===== src/rtl/gpio_pkg.sv =====
// Shared register map, reset values and access types for the per-side GPIO controller.
package gpio_pkg;

  localparam logic [4:0] A_OUT      = 5'h00;
  localparam logic [4:0] A_OE       = 5'h01;
  localparam logic [4:0] A_IE       = 5'h02;
  localparam logic [4:0] A_IN       = 5'h03;
  localparam logic [4:0] A_IRQ_EN   = 5'h04;
  localparam logic [4:0] A_IRQ_RISE = 5'h05;
  localparam logic [4:0] A_IRQ_STAT = 5'h06;
  localparam logic [4:0] A_SET      = 5'h07;
  localparam logic [4:0] A_CLR      = 5'h08;

  localparam logic [31:0] RST_REG = 32'h0;

  typedef enum logic [2:0] {
    ACC_NONE,
    ACC_RW,
    ACC_RO,
    ACC_WO,
    ACC_W1C
  } acc_t;

  function automatic acc_t acc_type(input logic [4:0] a);
    acc_t t;
    t = ACC_NONE;
    case (a)
      A_OUT, A_OE, A_IE,
      A_IRQ_EN, A_IRQ_RISE: t = ACC_RW;
      A_IN:                 t = ACC_RO;
      A_IRQ_STAT:           t = ACC_W1C;
      A_SET, A_CLR:         t = ACC_WO;
      default:              t = a[4] ? ACC_RW : ACC_NONE;
    endcase
    return t;
  endfunction

endpackage


===== src/rtl/gpio_debounce.sv =====
// Single-pin debounce: output follows input only after 2**DBW-1 consecutive
// mismatching cycles. Used by gpio_side_ctrl when GPIO_DEBOUNCE_EN is defined.
module gpio_debounce #(
  parameter int DBW = 4
) (
  input  logic clk,
  input  logic rst,
  input  logic i_d,
  output logic o_q
);

  localparam logic [DBW-1:0] LAST = {{(DBW-1){1'b1}}, 1'b0};

  logic [DBW-1:0] r_cnt;
  logic           r_q;

  always_ff @(posedge clk) begin
    if (rst) begin
      r_cnt <= '0;
      r_q   <= 1'b0;
    end else if (i_d == r_q) begin
      r_cnt <= '0;
    end else if (r_cnt == LAST) begin
      r_q   <= i_d;
      r_cnt <= '0;
    end else begin
      r_cnt <= r_cnt + 1'b1;
    end
  end

  assign o_q = r_q;

endmodule


===== src/rtl/gpio_side_ctrl.sv =====
// Core-side GPIO controller for one padring side: register port, pad buses,
// input sync, edge interrupts. Optional per-pad debounce via GPIO_DEBOUNCE_EN.
import gpio_pkg::*;

module gpio_side_ctrl #(
  parameter int N    = 9,
  parameter int CFGW = 8,
  parameter int DBW  = 4
) (
  input  logic            clk,
  input  logic            rst,
  input  logic            reg_valid,
  input  logic            reg_write,
  input  logic [4:0]      reg_addr,
  input  logic [31:0]     reg_wdata,
  output logic            reg_ready,
  output logic            reg_rvalid,
  output logic [31:0]     reg_rdata,
  input  logic [N-1:0]    din,
  output logic [N-1:0]    dout,
  output logic [N-1:0]    oen,
  output logic [N-1:0]    ie,
  output logic [N*CFGW-1:0] cfg,
  output logic            irq
);

  logic [N-1:0]    r_out;
  logic [N-1:0]    r_oe;
  logic [N-1:0]    r_ie;
  logic [N-1:0]    r_irq_en;
  logic [N-1:0]    r_irq_rise;
  logic [N-1:0]    r_irq_stat;
  logic [N-1:0]    r_sync1;
  logic [N-1:0]    r_sync2;
  logic [N-1:0]    r_prev;
  logic [CFGW-1:0] r_cfg [N];
  logic            r_rvalid;
  logic [31:0]     r_rdata;

  logic            w_acc;
  logic            w_wr;
  logic            w_rd;
  logic [N-1:0]    w_wd;
  logic            w_is_cfg;
  logic [3:0]      w_cfg_idx;
  logic [N-1:0]    w_s;
  logic [N-1:0]    w_in;
  logic [N-1:0]    w_rise;
  logic [N-1:0]    w_fall;
  logic [N-1:0]    w_evt;
  logic [N-1:0]    w_w1c;
  logic [N-1:0]    w_mux;
  logic [CFGW-1:0] w_cfg_rd;
  logic            w_readable;
  logic [31:0]     w_rdata;
  acc_t            w_type;
  logic            w_unused;

  assign reg_ready = ~rst;
  assign w_acc     = reg_valid & reg_ready;
  assign w_wr      = w_acc & reg_write;
  assign w_rd      = w_acc & ~reg_write;
  assign w_wd      = reg_wdata[N-1:0];
  assign w_unused  = ^reg_wdata[31:N];

  assign w_cfg_idx = reg_addr[3:0];
  assign w_is_cfg  = reg_addr[4] &
                     ({28'd0, w_cfg_idx} < 32'(N));

  // Input path: sync, gate by IE, optional debounce.
  assign w_s = r_sync2 & r_ie;

`ifdef GPIO_DEBOUNCE_EN
  logic [N-1:0] w_deb;
  for (genvar g = 0; g < N; g++) begin : g_deb
    gpio_debounce #(.DBW(DBW)) u_deb (
      .clk (clk),
      .rst (rst),
      .i_d (w_s[g]),
      .o_q (w_deb[g])
    );
  end
  assign w_in = w_deb & r_ie;
`else
  localparam int unused_dbw = DBW;
  assign w_in = w_s;
`endif

  // Edges are qualified by the registered IE so disabling a pad is silent.
  assign w_rise = w_in & ~r_prev & r_ie;
  assign w_fall = ~w_in & r_prev & r_ie;
  assign w_evt  = (w_rise & r_irq_rise) |
                  (w_fall & ~r_irq_rise);
  assign w_w1c  = (w_wr && reg_addr == A_IRQ_STAT) ?
                  w_wd : '0;

  always_ff @(posedge clk) begin
    if (rst) begin
      r_out      <= RST_REG[N-1:0];
      r_oe       <= RST_REG[N-1:0];
      r_ie       <= RST_REG[N-1:0];
      r_irq_en   <= RST_REG[N-1:0];
      r_irq_rise <= RST_REG[N-1:0];
      r_irq_stat <= RST_REG[N-1:0];
      r_sync1    <= '0;
      r_sync2    <= '0;
      r_prev     <= '0;
      r_rvalid   <= 1'b0;
      r_rdata    <= '0;
    end else begin
      r_sync1    <= din;
      r_sync2    <= r_sync1;
      r_prev     <= w_in;
      r_irq_stat <= (r_irq_stat & ~w_w1c) | w_evt;
      r_rvalid   <= w_rd;
      if (w_rd) r_rdata <= w_rdata;
      if (w_wr) begin
        unique case (1'b1)
          reg_addr == A_OUT:      r_out <= w_wd;
          reg_addr == A_OE:       r_oe <= w_wd;
          reg_addr == A_IE:       r_ie <= w_wd;
          reg_addr == A_IRQ_EN:   r_irq_en <= w_wd;
          reg_addr == A_IRQ_RISE: r_irq_rise <= w_wd;
          reg_addr == A_SET:      r_out <= r_out | w_wd;
          reg_addr == A_CLR:      r_out <= r_out & ~w_wd;
          default: ;
        endcase
      end
    end
  end

  always_ff @(posedge clk) begin
    for (int i = 0; i < N; i++) begin
      if (rst)
        r_cfg[i] <= RST_REG[CFGW-1:0];
      else if (w_wr && w_is_cfg && w_cfg_idx == 4'(i))
        r_cfg[i] <= reg_wdata[CFGW-1:0];
    end
  end

  always_comb begin
    w_cfg_rd = '0;
    for (int i = 0; i < N; i++)
      if (w_cfg_idx == 4'(i)) w_cfg_rd = r_cfg[i];
  end

  always_comb begin
    w_mux = '0;
    unique case (1'b1)
      reg_addr == A_OUT:      w_mux = r_out;
      reg_addr == A_OE:       w_mux = r_oe;
      reg_addr == A_IE:       w_mux = r_ie;
      reg_addr == A_IN:       w_mux = w_in;
      reg_addr == A_IRQ_EN:   w_mux = r_irq_en;
      reg_addr == A_IRQ_RISE: w_mux = r_irq_rise;
      reg_addr == A_IRQ_STAT: w_mux = r_irq_stat;
      default: ;
    endcase
  end

  assign w_type     = acc_type(reg_addr);
  assign w_readable = (w_type == ACC_RW) ||
                      (w_type == ACC_RO) ||
                      (w_type == ACC_W1C);

  always_comb begin
    w_rdata = '0;
    if (w_readable) begin
      if (w_is_cfg)
        w_rdata = {{(32-CFGW){1'b0}}, w_cfg_rd};
      else if (!reg_addr[4])
        w_rdata = {{(32-N){1'b0}}, w_mux};
    end
  end

  for (genvar g = 0; g < N; g++) begin : g_cfg
    assign cfg[g*CFGW +: CFGW] = r_cfg[g];
  end

  assign dout       = r_out;
  assign oen        = ~r_oe;
  assign ie         = r_ie;
  assign irq        = |(r_irq_stat & r_irq_en);
  assign reg_rvalid = r_rvalid;
  assign reg_rdata  = r_rdata;

endmodule


===== config.mk =====
export PLATFORM = ihp-sg13g2
export DESIGN_NAME = gpio_side_ctrl
export DESIGN_NICKNAME = d
export VERILOG_FILES = /design/src/rtl/gpio_pkg.sv /design/src/rtl/gpio_debounce.sv /design/src/rtl/gpio_side_ctrl.sv
export SDC_FILE = /design/constraint.sdc
export NUM_CORES = 1
export LEC_CHECK = 0
export BUFFER_PORTS_ARGS = -buffer_cell sg13g2_buf_2
export CAP_MARGIN = 40
export CELL_PAD_IN_SITES_DETAIL_PLACEMENT = 1
export CELL_PAD_IN_SITES_GLOBAL_PLACEMENT = 2
export CORE_MARGIN = 30
export CORE_UTILIZATION = 40
export DETAILED_ROUTE_END_ITERATION = 10
export PLACE_DENSITY = 0.87
export SETUP_SLACK_MARGIN = 0.3
export SYNTH_ARGS = -nofsm -noshare
export SYNTH_HDL_FRONTEND = slang
export SYNTH_SLANG_ARGS = --single-unit

===== constraint.sdc =====
create_clock -name clk -period 3.6 [get_ports clk]
set_clock_uncertainty 0.2 [all_clocks]
set_input_delay 0.72 -clock clk [delete_from_list [all_inputs] [get_ports clk]]
set_output_delay 0.72 -clock clk [all_outputs]
set_load 0.02 [all_outputs]

# Yosys cells after proc, flatten, opt, wreduce, memory -nomap -nowiden
# Memories as Yosys holds them, arrays and structs flattened.
# Index checks and enable logic that the tools add are counted.
[word_totals]
ff_bits = 114
latchBits = 0
ram_bits = 72
mem_bits_ro = 0
input_bits = 50
out_inout_bits = 134
wordCells = 145
n_memories = 1
[op_classes]
add_sub_neg = 0
n_mul = 0
div = 0
magnitude_cmp = 1
n_eq_ne = 19
shift = 0
mux = 55
bitwise = 34
reduce_logical = 24
[mem_list]
columns = ["name", "depth", "width", "read_ports", "rd_clocked_by_memory_dff", "write_ports", "line_no", "rtl"]
rows = [
  ["r_cfg", 9, 8, 9, 0, 9, "gpio_side_ctrl.sv:36", "logic [CFGW-1:0] r_cfg [N];"],
]
[op_table]
columns = ["op", "count"]
rows = [
  ["$mux W8", 18],
  ["$and A9 B9 Y9", 10],
  ["$pmux W9 S7", 1],
  ["$not A9 Y9", 6],
  ["$mux W9", 4],
  ["$mux W1", 30],
  ["$or A9 B9 Y9", 3],
  ["$pmux W9 S3", 1],
  ["$eq A5 B3 Y1 const B", 4],
  ["$eq A4 B3 Y1 const B", 4],
  ["$pmux W3 S4", 1],
  ["$logic_and A1 B1 Y1", 11],
  ["$eq A5 B2 Y1 const B", 2],
  ["$reduce_and A2 Y1", 5],
  ["$or A1 B1 Y1", 9],
  ["$reduce_or A9 Y1", 1],
  ["$eq A4 B2 Y1 const B", 2],
  ["$eq A5 B1 Y1 const B", 1],
  ["$eq A5 B4 Y1 const B", 1],
  ["$logic_not A5 Y1", 1],
  ["$reduce_or A5 Y1", 1],
  ["$and A1 B1 Y1", 4],
  ["$eq A4 B1 Y1 const B", 1],
  ["$eq A4 B4 Y1 const B", 1],
  ["other kinds (9)", 11],
]

# Depth between registers and ports, before layout
# Gate-level depths: netlist of the first run.
[depth]
ltp_word = 12
depth_mapped = 9
mapped_depth_nobuf = 6

# Worst setup path before layout of the first run
# Ideal clock, no wire load.
[synth_timing]
path_kind = "input to output"
from = "input rst"
to = "output reg_ready"
arrival_ns = 1.221
required_ns = 2.680
path_slack_ns = 1.459
stages = 4
path_buffers = 3
path_cell_list = "buf_4 -> inv_1 -> buf_1 -> buf_1"
[synth_via]
elab_chain_cells = 1
[synth_rtl]
columns = ["element", "line_no", "rtl"]
rows = [
  ["from (decl)", "gpio_side_ctrl.sv:11", "input logic rst,"],
  ["$not A1 Y1", "gpio_side_ctrl.sv:59", "assign reg_ready = ~rst;"],
  ["to (decl)", "gpio_side_ctrl.sv:16", "output logic reg_ready,"],
]
# Every way passes these cells.

==> summary.txt, run 1 <==
Outcome
  – Status: complete, but fails checks
  – Failing checks: max-fanout violations

Floorplan
  – Die area: approximately 0.067 mm2
  – TAP cells: 0
  – Initial core utilization: 0.405
  – Core ar.: 0.0390 mm2
  – Row Count: 52
  – Die height: 259 um
  – Ports: around 180
  – Die W: between 200 and 300 um

Critical path
  – Critical path endpoint category: flop
  – Required @ worst endpoint: 3.65 ns
  – Crit-path leading delay family: simple AND/OR/NAND/NOR gates
  – Crit path DAT: about 2.4 ns
  – Critical path class: in -> reg
  – Slowest stage delay, CP: 0.52 ns
  – Critical-path top delay cell: nand3_1
  – Crit Path Max Fanout: 8
  – Crit path launch type: primary input
  – Cell Chain, Critical Path: buf_2 > buf_1 > or3_1 > a21oi_2 > and2_1 > nand3_1 > mux2_1
  – Flop2flop setup slack: 2.25 ns
  – Crit path buf inv count: 2

Synth
  – Yosys top cell by area: dfrbpq_1
  – YS warnings: 1
  – Flops & latches, synth: 163
  – Synth top area share: 0.505
  – Mapped Cells: a little over 900
  – Mapped Area: 0.0158 mm2
  – Netlist cell types: 36
  – Commonest cells post-synth: 163 x dfrbpq_1, 100 x nand2_1, 95 x nor2b_1
  – Most used standard cell by instance count after synthesis: dfrbpq_1
  – Primary FF master, synth: dfrbpq_1
  – Sequential area share after synthesis: 0.505
  – Top cells by area, synth: dfrbpq_1 51%, mux2_1 8.3%, nor2b_1 5.5%
  – Synthesized area per cell: 16.9 um2

Drt
  – First-pass DRT Iterations: 4
  – Total number of vias: about 7,600
  – Metal3 WL: 21.6 mm
  – Metal4 WL post-DR: approximately 1.1 mm
  – Antenna viol nets, final: 0
  – Detailed router's first-iteration violation count: 411
  – Via-per-instance ratio: roughly 5.9
  – DRC viols: 0
  – DR WL/cell: 35.3 um
  – Metal2 Wirelength: 22.9 mm
  – Drt total wl: 45.6 mm

Placed design
  – Final GP Congestion: 0.534
  – DP Wirelength: 36.3 mm
  – Area after DPL: 0.0181 mm2
  – Dpl cells: ~1,200
  – Number of buffers added on ports: 137

Pwr
  – PwrDens: 236 mW/mm2
  – Worst vdd ir: 8.02 mV
  – Leak Pwr: 1190 nW

CTS
  – H-Tree Depth: 5
  – Clock Tree Root: buf_8
  – CTS tree: built
  – Skew-Pair Late Insertion Delay: approximately 0.38 ns
  – CTS Buf Count: 49
  – Post-CTS Resized: 0
  – Max clock buf depth: 3
  – Worst-path clk slew: 0.03 ns
  – Clock Sinks: 163
  – Setup bufs post-CTS: 0
  – Hold bufs inserted after CTS: 0

STA
  – Setup TNS: 0 ns
  – Final setup vio count: 0
  – Relative slew slack: 0.754
  – Minimum clock period: 2.33 ns
  – Highest Clock Rate: around 430 MHz
  – RSZ-0062 raised after global routing: no
  – Fin. max-slew vios: 0
  – Hold Violations, Final: 0
  – Max-fanout violation count: 1
  – Slew at the pin closest to its max-slew limit: 0.618 ns
  – Final worst-path cycle share: 0.647

Run
  – Number of max-cap violations: 0

Cells and area
  – Non-Filler Instances: 1,292
  – Final net count: between 1,000 and 1,500
  – Design area: 0.0196 mm2
  – N_diodes: 0
  – Register area: 0.00799 mm2
  – Multi-input gate area: 0.00666 mm2
  – Number of fill cells in the layout: 2,659
  – Layout cell share with drive strength beyond 1: 0.153
  – Area grow syn2layout: 24.0%

Global route
  – Largest net degree at the start of global routing: 17
  – Vias in the first global route: 8,145
  – First-pass GRT wire length: 65.3 mm
  – Tot GR Track Use: 0.0893
  – Total gr overflow: 0
  – Antenna violations before repair: 0

Min path
  – HP Class: reg -> reg
## worst paths after layout
check | cells past startpoint | from | endpoint
worst max-delay path | 7 | reg_addr[0] | r_cfg[4][4]
worst min-delay path | 1 | r_sync1[1] | r_sync2[1]
worst max register to register | 5 | r_cfg[8][5] | reg_rdata[5]
worst min register to register | 1 | r_sync1[1] | r_sync2[1]
## through the flow
stage / hold slack [ns] / setup WS [ns] / power (mW) / utilization
finish: 0.0563 / 1.27 / 4.63 / 0.503
global route: 0.0635 / 1.18 / 4.75 / 0.503
CTS: 0.0566 / 1.29 / 4.63 / 0.503
detailed placement: 0.0506 / 0.913 / 2.71 / 0.464
global placement: 0.0482 / 0.926 / 2.70 / 0.464
floorplan: 0.0464 / 1.46 / 2.64 / -
## worst reg2reg max path, delay by kind of cell, from the launching register on
kind,cells,stage delay [ns]
AND/OR/NAND/NOR,3,0.47
flip-flops,1,0.23
AO/OA/AOI/OAI,1,0.17
multiplexers,1,0.14
## layer usage
metal   up-vias  part of all wire  track usage
Metal1     3869                 -            -
Metal5        -           0.00068            0
Metal3      163              0.47        0.154
Metal4        6             0.024      0.00170
Metal2     3602              0.50        0.207
## cells by family after synthesis
kind of cell	Yosys count	share of synthesized area
AOI/OAI and AO/OA	145	0.0892
buffers and inverters	135	0.0720
DFF	163	0.505
muxes	75	0.0899
other	2	0.000919
and+or+nand+nor	415	0.242
## power by group
part / switching (mW) / internal (mW)
Sequential: 0.00765 / 2.48
Combinational: 0.153 / 0.0549
Clock: 0.618 / 1.32
## sequential cells by signal, summed over array words and instances (netlist names)
name	cells
reg_rvalid	1
r_irq_en	9
r_sync1	9
reg_rdata	9
r_prev	9
r_irq_rise	9
r_sync2	9
dout	9
ie	9
r_oe	9
r_cfg	72
r_irq_stat	9
## final cells by class
type / count / share of cell area
sequential: 163 / 0.408
multi-input combinational: 635 / 0.340
timing repair buffer: 237 / 0.101
clock buffer: 49 / 0.0768
tie: 186 / 0.0689
inverter: 19 / 0.00528
clock inverter: 3 / 0.000834
## layout by cell type (no fill, tap or decap), types with 2 or more instances in the layout
cell type  count
dfrbpq_1     163
tiehi        163
buf_2        138
nand2_1      100
buf_1         99
nor2b_1       95
mux2_1        72
a21oi_1       56
o21ai_1       51
nand4_1       49
nand3_1       42
nand2b_1      33
buf_8         33
a22oi_1       28
tielo         23
inv_1         22
nor2_1        22
nor3_1        21
buf_16        16
nand3b_1      13
and3_1        11
and2_1         6
a21o_1         6
nor4_1         6
and4_1         4
a221oi_1       3
nor3_2         3
nor4_2         3
mux4_1         3
or3_1          2
Note: power is estimated with default switching activity, not from simulation.
==> run 2: changes to the inputs <==
CORE_UTILIZATION = 37   (was 40)
PLACE_DENSITY = 0.81   (was 0.87)
clock period = 2.2 ns   (was 3.6 ns; I/O delays follow)
==> summary.txt, run 2 (synthesis gave the netlist of run 1 again) <==
Drt
  – Drt total wl: 46.4 mm (+1.7%)
  – Via-per-instance ratio: 5.83 (-1.5%)
  – First-pass DRT Iterations: 5 (+1)
  – Antenna viol nets, final: 0 (unchanged)
  – Total number of vias: 7,724 (+1.1%)
  – DRC viols: 0 (unchanged)
  – DR WL/cell: 35.0 um (-0.90%)
  – Detailed router's first-iteration violation count: 406 (-1.2%)

Global route
  – First-pass GRT wire length: 67.7 mm (+3.7%)
  – Total gr overflow: 0 (unchanged)
  – Largest net degree at the start of global routing: 17 (unchanged)
  – Tot GR Track Use: 0.0849 (-0.00442)
  – Vias in the first global route: 8,386 (+3.0%)
  – Antenna violations before repair: 0 (unchanged)

STA
  – Hold Slack: 0.0584 ns (+0.00212 ns)
  – RSZ-0062 raised after global routing: no
  – Highest Clock Rate: 577 MHz
  – Minimum clock period: 1.73 ns
  – Relative slew slack: 0.864 (+0.111)
  – Fin. max-slew vios: 0 (unchanged)
  – Setup TNS: 0 ns (unchanged)
  – Final setup vio count: 0 (unchanged)
  – Slew at the pin closest to its max-slew limit: 0.340 ns (-0.278 ns)
  – Final worst-path cycle share: 0.788
  – Max-fanout violation count: 1 (unchanged)
  – Hold Violations, Final: 0 (unchanged)

Floorplan
  – Core ar.: 0.0420 mm2 (+7.9%)
  – TAP cells: 0 (unchanged)
  – Ports: 184 (unchanged)
  – Row Count: 54 (+3.8%)
  – Die W: 267 um (+3.1%)
  – Initial core utilization: 0.376 (-0.0296)
  – Die area: 0.0711 mm2 (+6.2%)
  – Die height: 267 um (+3.1%)

Placed design
  – DP Wirelength: 37.0 mm (+1.9%)
  – Number of buffers added on ports: 137 (unchanged)
  – Dpl cells: 1,265 (+2.0%)
  – Final GP Congestion: 0.531 (-0.39%)

Critical path
  – Crit path launch type: flop
  – Required @ worst endpoint: 1.56 ns (-2.09 ns)
  – Crit Path Max Fanout: 3 (-5)
  – Critical path endpoint category: output pin
  – Critical path class: reg -> out
  – Crit path DAT: 1.09 ns (-1.29 ns)

Cells and area
  – Most frequent cells in the layout: 163 x dfrbpq_1, 163 x tiehi, 145 x buf_2
  – Non-Filler Instances: 1,326 (+2.6%)
  – Final net count: 1,375 (+2.5%)
  – N_diodes: 0 (unchanged)
  – Reg with most FFs: r_cfg
  – Area grow syn2layout: 26.7%
  – Flip-flop count of the largest register after layout: 72 (unchanged)
  – Layout cell share with drive strength beyond 1: 0.160 (+0.00663)

CTS
  – CTS tree: built
  – Clock Tree Root: buf_8
  – CTS Buf Count: 49 (unchanged)
  – Clock Sinks: 163 (unchanged)
  – Max clock buf depth: 3 (unchanged)
  – Worst-path clk slew: 0.03 ns (about the same)
  – Setup bufs post-CTS: 0 (unchanged)
  – Post-CTS Resized: 0 (unchanged)
  – Skew-Pair Late Insertion Delay: 0.38 ns (about the same)
  – H-Tree Depth: 5 (unchanged)

Min path
  – HP Class: reg -> reg

Outcome
  – Failing checks: max-fanout violations
  – Status: complete, but fails checks

Pwr
  – PwrDens: 381 mW/mm2 (+61%)
  – Worst vdd ir: 5.94 mV (-26%)
  – Leak Pwr: 1370 nW (+15%)

Run
  – Number of max-cap violations: 0 (unchanged)
[run 2: changes by cell type in the layout (fill, tap and decap cells not counted), sizes merged]
cell and change:
dlygate4sd3 +9, buf +25
[run 2: metal layers]
layer   wire length [um]  GRT usage  vias to the layer above  part of all wire
Metal1                 -          -                     3931                 -
Metal2             22900      0.194                     3645              0.49
Metal3             22600      0.148                      146              0.49
Metal4               907    0.00155                        2             0.020
Metal5                26          0                        -           0.00056
[run 2: metrics by stage]
| stage | power (mW) | worst slack [ns] | utilization | cell area (um2) |
|---|---|---|---|---|
| 2_1_floorplan | 4.32 | 0.538 | - | 17100 |
| 3_3_place_gp | 4.44 | 0.177 | 0.437 | 18400 |
| 3_5_place_dp | 4.44 | 0.206 | 0.437 | 18400 |
| 4_1_cts | 7.63 | 0.408 | 0.476 | 20000 |
| 5_1_grt | 7.82 | 0.364 | 0.476 | 20000 |
| 6_report | 7.62 | 0.466 | 0.476 | 20000 |
[run 2: timing repair]
item,4_1_cts,5_1_grt
hold endpoints to repair,9,0
endpoints found under the setup margin,0,0
hold buffers,9,0
[run 2: path summary, 6_finish.rpt]
path / from / endpoint / slack (ns) / cells past startpoint
setup / recovery: r_irq_stat[0] / irq / 0.47 / 4
hold / removal: r_sync1[1] / r_sync2[1] / 0.06 / 1
setup reg to reg: r_cfg[8][5] / reg_rdata[5] / 0.86 / 5
hold reg to reg: r_sync1[1] / r_sync2[1] / 0.06 / 1
[run 2: area by class of cell]
class | count | area [um2]
Fill cell | 2874 | 22000
Inverter | 19 | 103
Clock buffer | 49 | 1500
Clock inverter | 3 | 16.3
Multi-Input combinational cell | 635 | 6660
Timing Repair Buffer | 271 | 2400
Sequential cell | 163 | 7990
Tie cell | 186 | 1350
[run 2: worst max-delay path: stages, from the launching register on]
cell      delay (ns)
dfrbpq_1        0.19
and2_1          0.09
a221oi_1        0.09
nand4_1         0.19
buf_2           0.15
[run 2: power by group]
part           total (mW)  switching, mW  internal, mW
clock network        3.19           1.03          2.16
logic               0.363          0.254         0.109
registers            4.07         0.0141          4.05
total                7.62           1.30          6.32
==> run 3: changes to the inputs <==
CORE_UTILIZATION = 33   (was 37)
PLACE_DENSITY = 0.76   (was 0.81)
clock period = 1.42 ns   (was 2.2 ns; I/O delays follow)
==> summary.txt, run 3 (synthesis gave the netlist of run 1 again) <==
STA
  – Hold Violations, Final: 0 (unchanged)
  – Highest Clock Rate: 645 MHz
  – Hold Slack: 0.0409 ns (-0.0175 ns)
  – RSZ-0062 raised after global routing: yes
  – Slew at the pin closest to its max-slew limit: 0.293 ns (-0.0466 ns)
  – Minimum clock period: approximately 1.6 ns
  – Final setup vio count: 1 (+1)
  – Final worst-path cycle share: 1.09
  – Final WS setup: -0.131 ns (-0.596 ns)
  – Fin. max-slew vios: 0 (unchanged)
  – Max-fanout violation count: 1 (unchanged)
  – Relative slew slack: 0.883 (+0.0186)

Floorplan
  – Initial core utilization: 0.336 (-0.0401)
  – Row Count: 57 (+5.6%)
  – Die W: 279 um (+4.6%)
  – Die height: 279 um (+4.6%)
  – Ports: 184 (unchanged)
  – TAP cells: 0 (unchanged)
  – Core ar.: 0.0471 mm2 (+12%)
  – Die area: 0.0777 mm2 (+9.3%)

Cells and area
  – Area grow syn2layout: 61.1%
  – Most frequent cells in the layout: 197 x buf_8, 194 x buf_1, 163 x tiehi
  – Number of fill cells in the layout: 3,038 (+5.7%)
  – Layout cell share with drive strength beyond 1: 0.350 (+0.190)
  – Most common cell after layout, fill and taps aside: buf_8
  – Reg with most FFs: r_cfg
  – N_diodes: 0 (unchanged)
  – Register area: 0.00819 mm2 (+2.6%)
  – Multi-input gate area: 0.00706 mm2 (+6.0%)
  – Final net count: 1,594 (+16%)
  – Flip-flop count of the largest register after layout: 72 (unchanged)

Critical path
  – Reg-to-Reg Start: r_cfg[8][5]
  – Crit path DAT: 1.07 ns (-0.02 ns)
  – Critical path endpoint category: output pin
  – FF-to-FF End: reg_rdata[5]
  – Flop2flop setup slack: 0.22 ns (-0.64 ns)
  – Required @ worst endpoint: 0.94 ns (-0.62 ns)
  – Critical path class: reg -> out
  – R2r worst-path depth: 7 (+2)
  – Crit Path Max Fanout: 2 (-1)
  – Crit path launch type: flop

CTS
  – Skew-Pair Late Insertion Delay: 0.38 ns (about the same)
  – CTS tree: built
  – Clock Tree Root: buf_8
  – Max clock buf depth: 3 (unchanged)
  – H-Tree Depth: 5 (unchanged)
  – Clock Sinks: 163 (unchanged)
  – Worst-path clk slew: 0.03 ns (about the same)
  – CTS Buf Count: 49 (unchanged)

Min path
  – HP Class: in -> reg
  – Hold endpoint: r_irq_stat[3]
  – Hold Startpoint: reg_wdata[3]
  – Hold Path Stages: 4 (+3)

Drt
  – Total number of vias: 8,496 (+10%)
  – Drt total wl: 52.0 mm (+12%)
  – Via-per-instance ratio: 5.50 (-5.6%)
  – Metal2 Wirelength: 26.4 mm (+16%)
  – Metal3 WL: 24.4 mm (+8.0%)
  – Detailed router's first-iteration violation count: 411 (+1.2%)
  – Antenna viol nets, final: 0 (unchanged)
  – DR WL/cell: 33.7 um (-3.7%)
  – Metal4 WL post-DR: 1.20 mm (+32%)
  – First-pass DRT Iterations: 4 (-1)
  – DRC viols: 0 (unchanged)

Pwr
  – Worst vdd ir: 10.0 mV (+69%)
  – Tot Pwr: 12.1 mW (+59%)
  – PwrDens: 476 mW/mm2 (+25%)
  – Leak Pwr: 1450 nW (+5.6%)

Global route
  – Largest net degree at the start of global routing: 17 (unchanged)
  – Total gr overflow: 0 (unchanged)
  – Antenna violations before repair: 0 (unchanged)
  – Tot GR Track Use: 0.0863 (+0.00140)
  – Vias in the first global route: 9,011 (+7.5%)
  – First-pass GRT wire length: 73.6 mm (+8.6%)

Run
  – Number of max-cap violations: 0 (unchanged)

Outcome
  – Status: complete, but fails checks
  – Failing checks: max-fanout violations, negative setup slack

Placed design
  – Number of buffers added on ports: 137 (unchanged)
  – Final GP Congestion: 0.511 (-3.9%)
  – Pre-CTS setup slack: -0.301 ns (-0.508 ns)
  – DP Wirelength: 38.4 mm (+3.6%)
-- run 3: cell count changes in the layout (fill, tap and decap cells not counted), sizes merged --
cell	before	now
dlygate4sd3	9	20
buf	311	519
-- run 3: what timing repair did --
item,in CTS,in global routing
hold buffers,20,0
hold endpoints to repair,34,0
setup buffers,117,24
setup endpoints to repair,229,213
pin swaps,54,56
resized for setup,341,74
-- run 3: routing by layer --
metal   GRT usage  part of all wire
Metal3      0.149              0.47
Metal5          0           0.00015
Metal2      0.201              0.51
Metal4          0             0.023
-- run 3: worst max-delay path by stage --
stage,from,slack (ns),cells after the start,endpoint
finish,r_irq_stat[0],-0.13,4,irq
floorplan,reg_addr[0],-0.06,8,r_cfg[7][0]
global placement,reg_addr[1],-0.28,8,ie[7]
CTS,r_irq_stat[0],-0.15,4,irq
detailed placement,reg_addr[3],-0.30,10,reg_rdata[0]
global route,r_irq_stat[0],-0.22,4,irq
-- run 3: cell type report --
class	instances	share of cell area
tie cells	186	0.0530
clock buffers	49	0.0591
flip-flops and latches	163	0.322
multi-input cells	635	0.277
clock inverters	3	0.000642
repair buffers	490	0.283
inverters	19	0.00528
-- run 3: critical path, cell delays in order, from the launching register on --
cell and delay (ns):
dfrbpq_2 0.19, and2_1 0.07, a221oi_1 0.09, nand4_1 0.19
buf_2 0.15
-- run 3: report_power, final --
| group | internal [mW] | switching, mW |
|---|---|---|
| combinational | 0.401 | 0.453 |
| clock | 3.35 | 1.60 |
| sequential | 6.30 | 0.0240 |
| total | 10.0 | 2.08 |
-- run 3: through the flow --
stage          std cells  TNS (ns)  area [um2]  utilization
2_1_floorplan       1119    -0.486       17600            -
3_3_place_gp        1331    -17.66       19500        0.414
3_5_place_dp        1332    -20.43       19500        0.414
4_1_cts             1521    -0.155       24900        0.528
5_1_grt             1545    -0.216       25500        0.541
6_report            1545    -0.131       25500        0.541
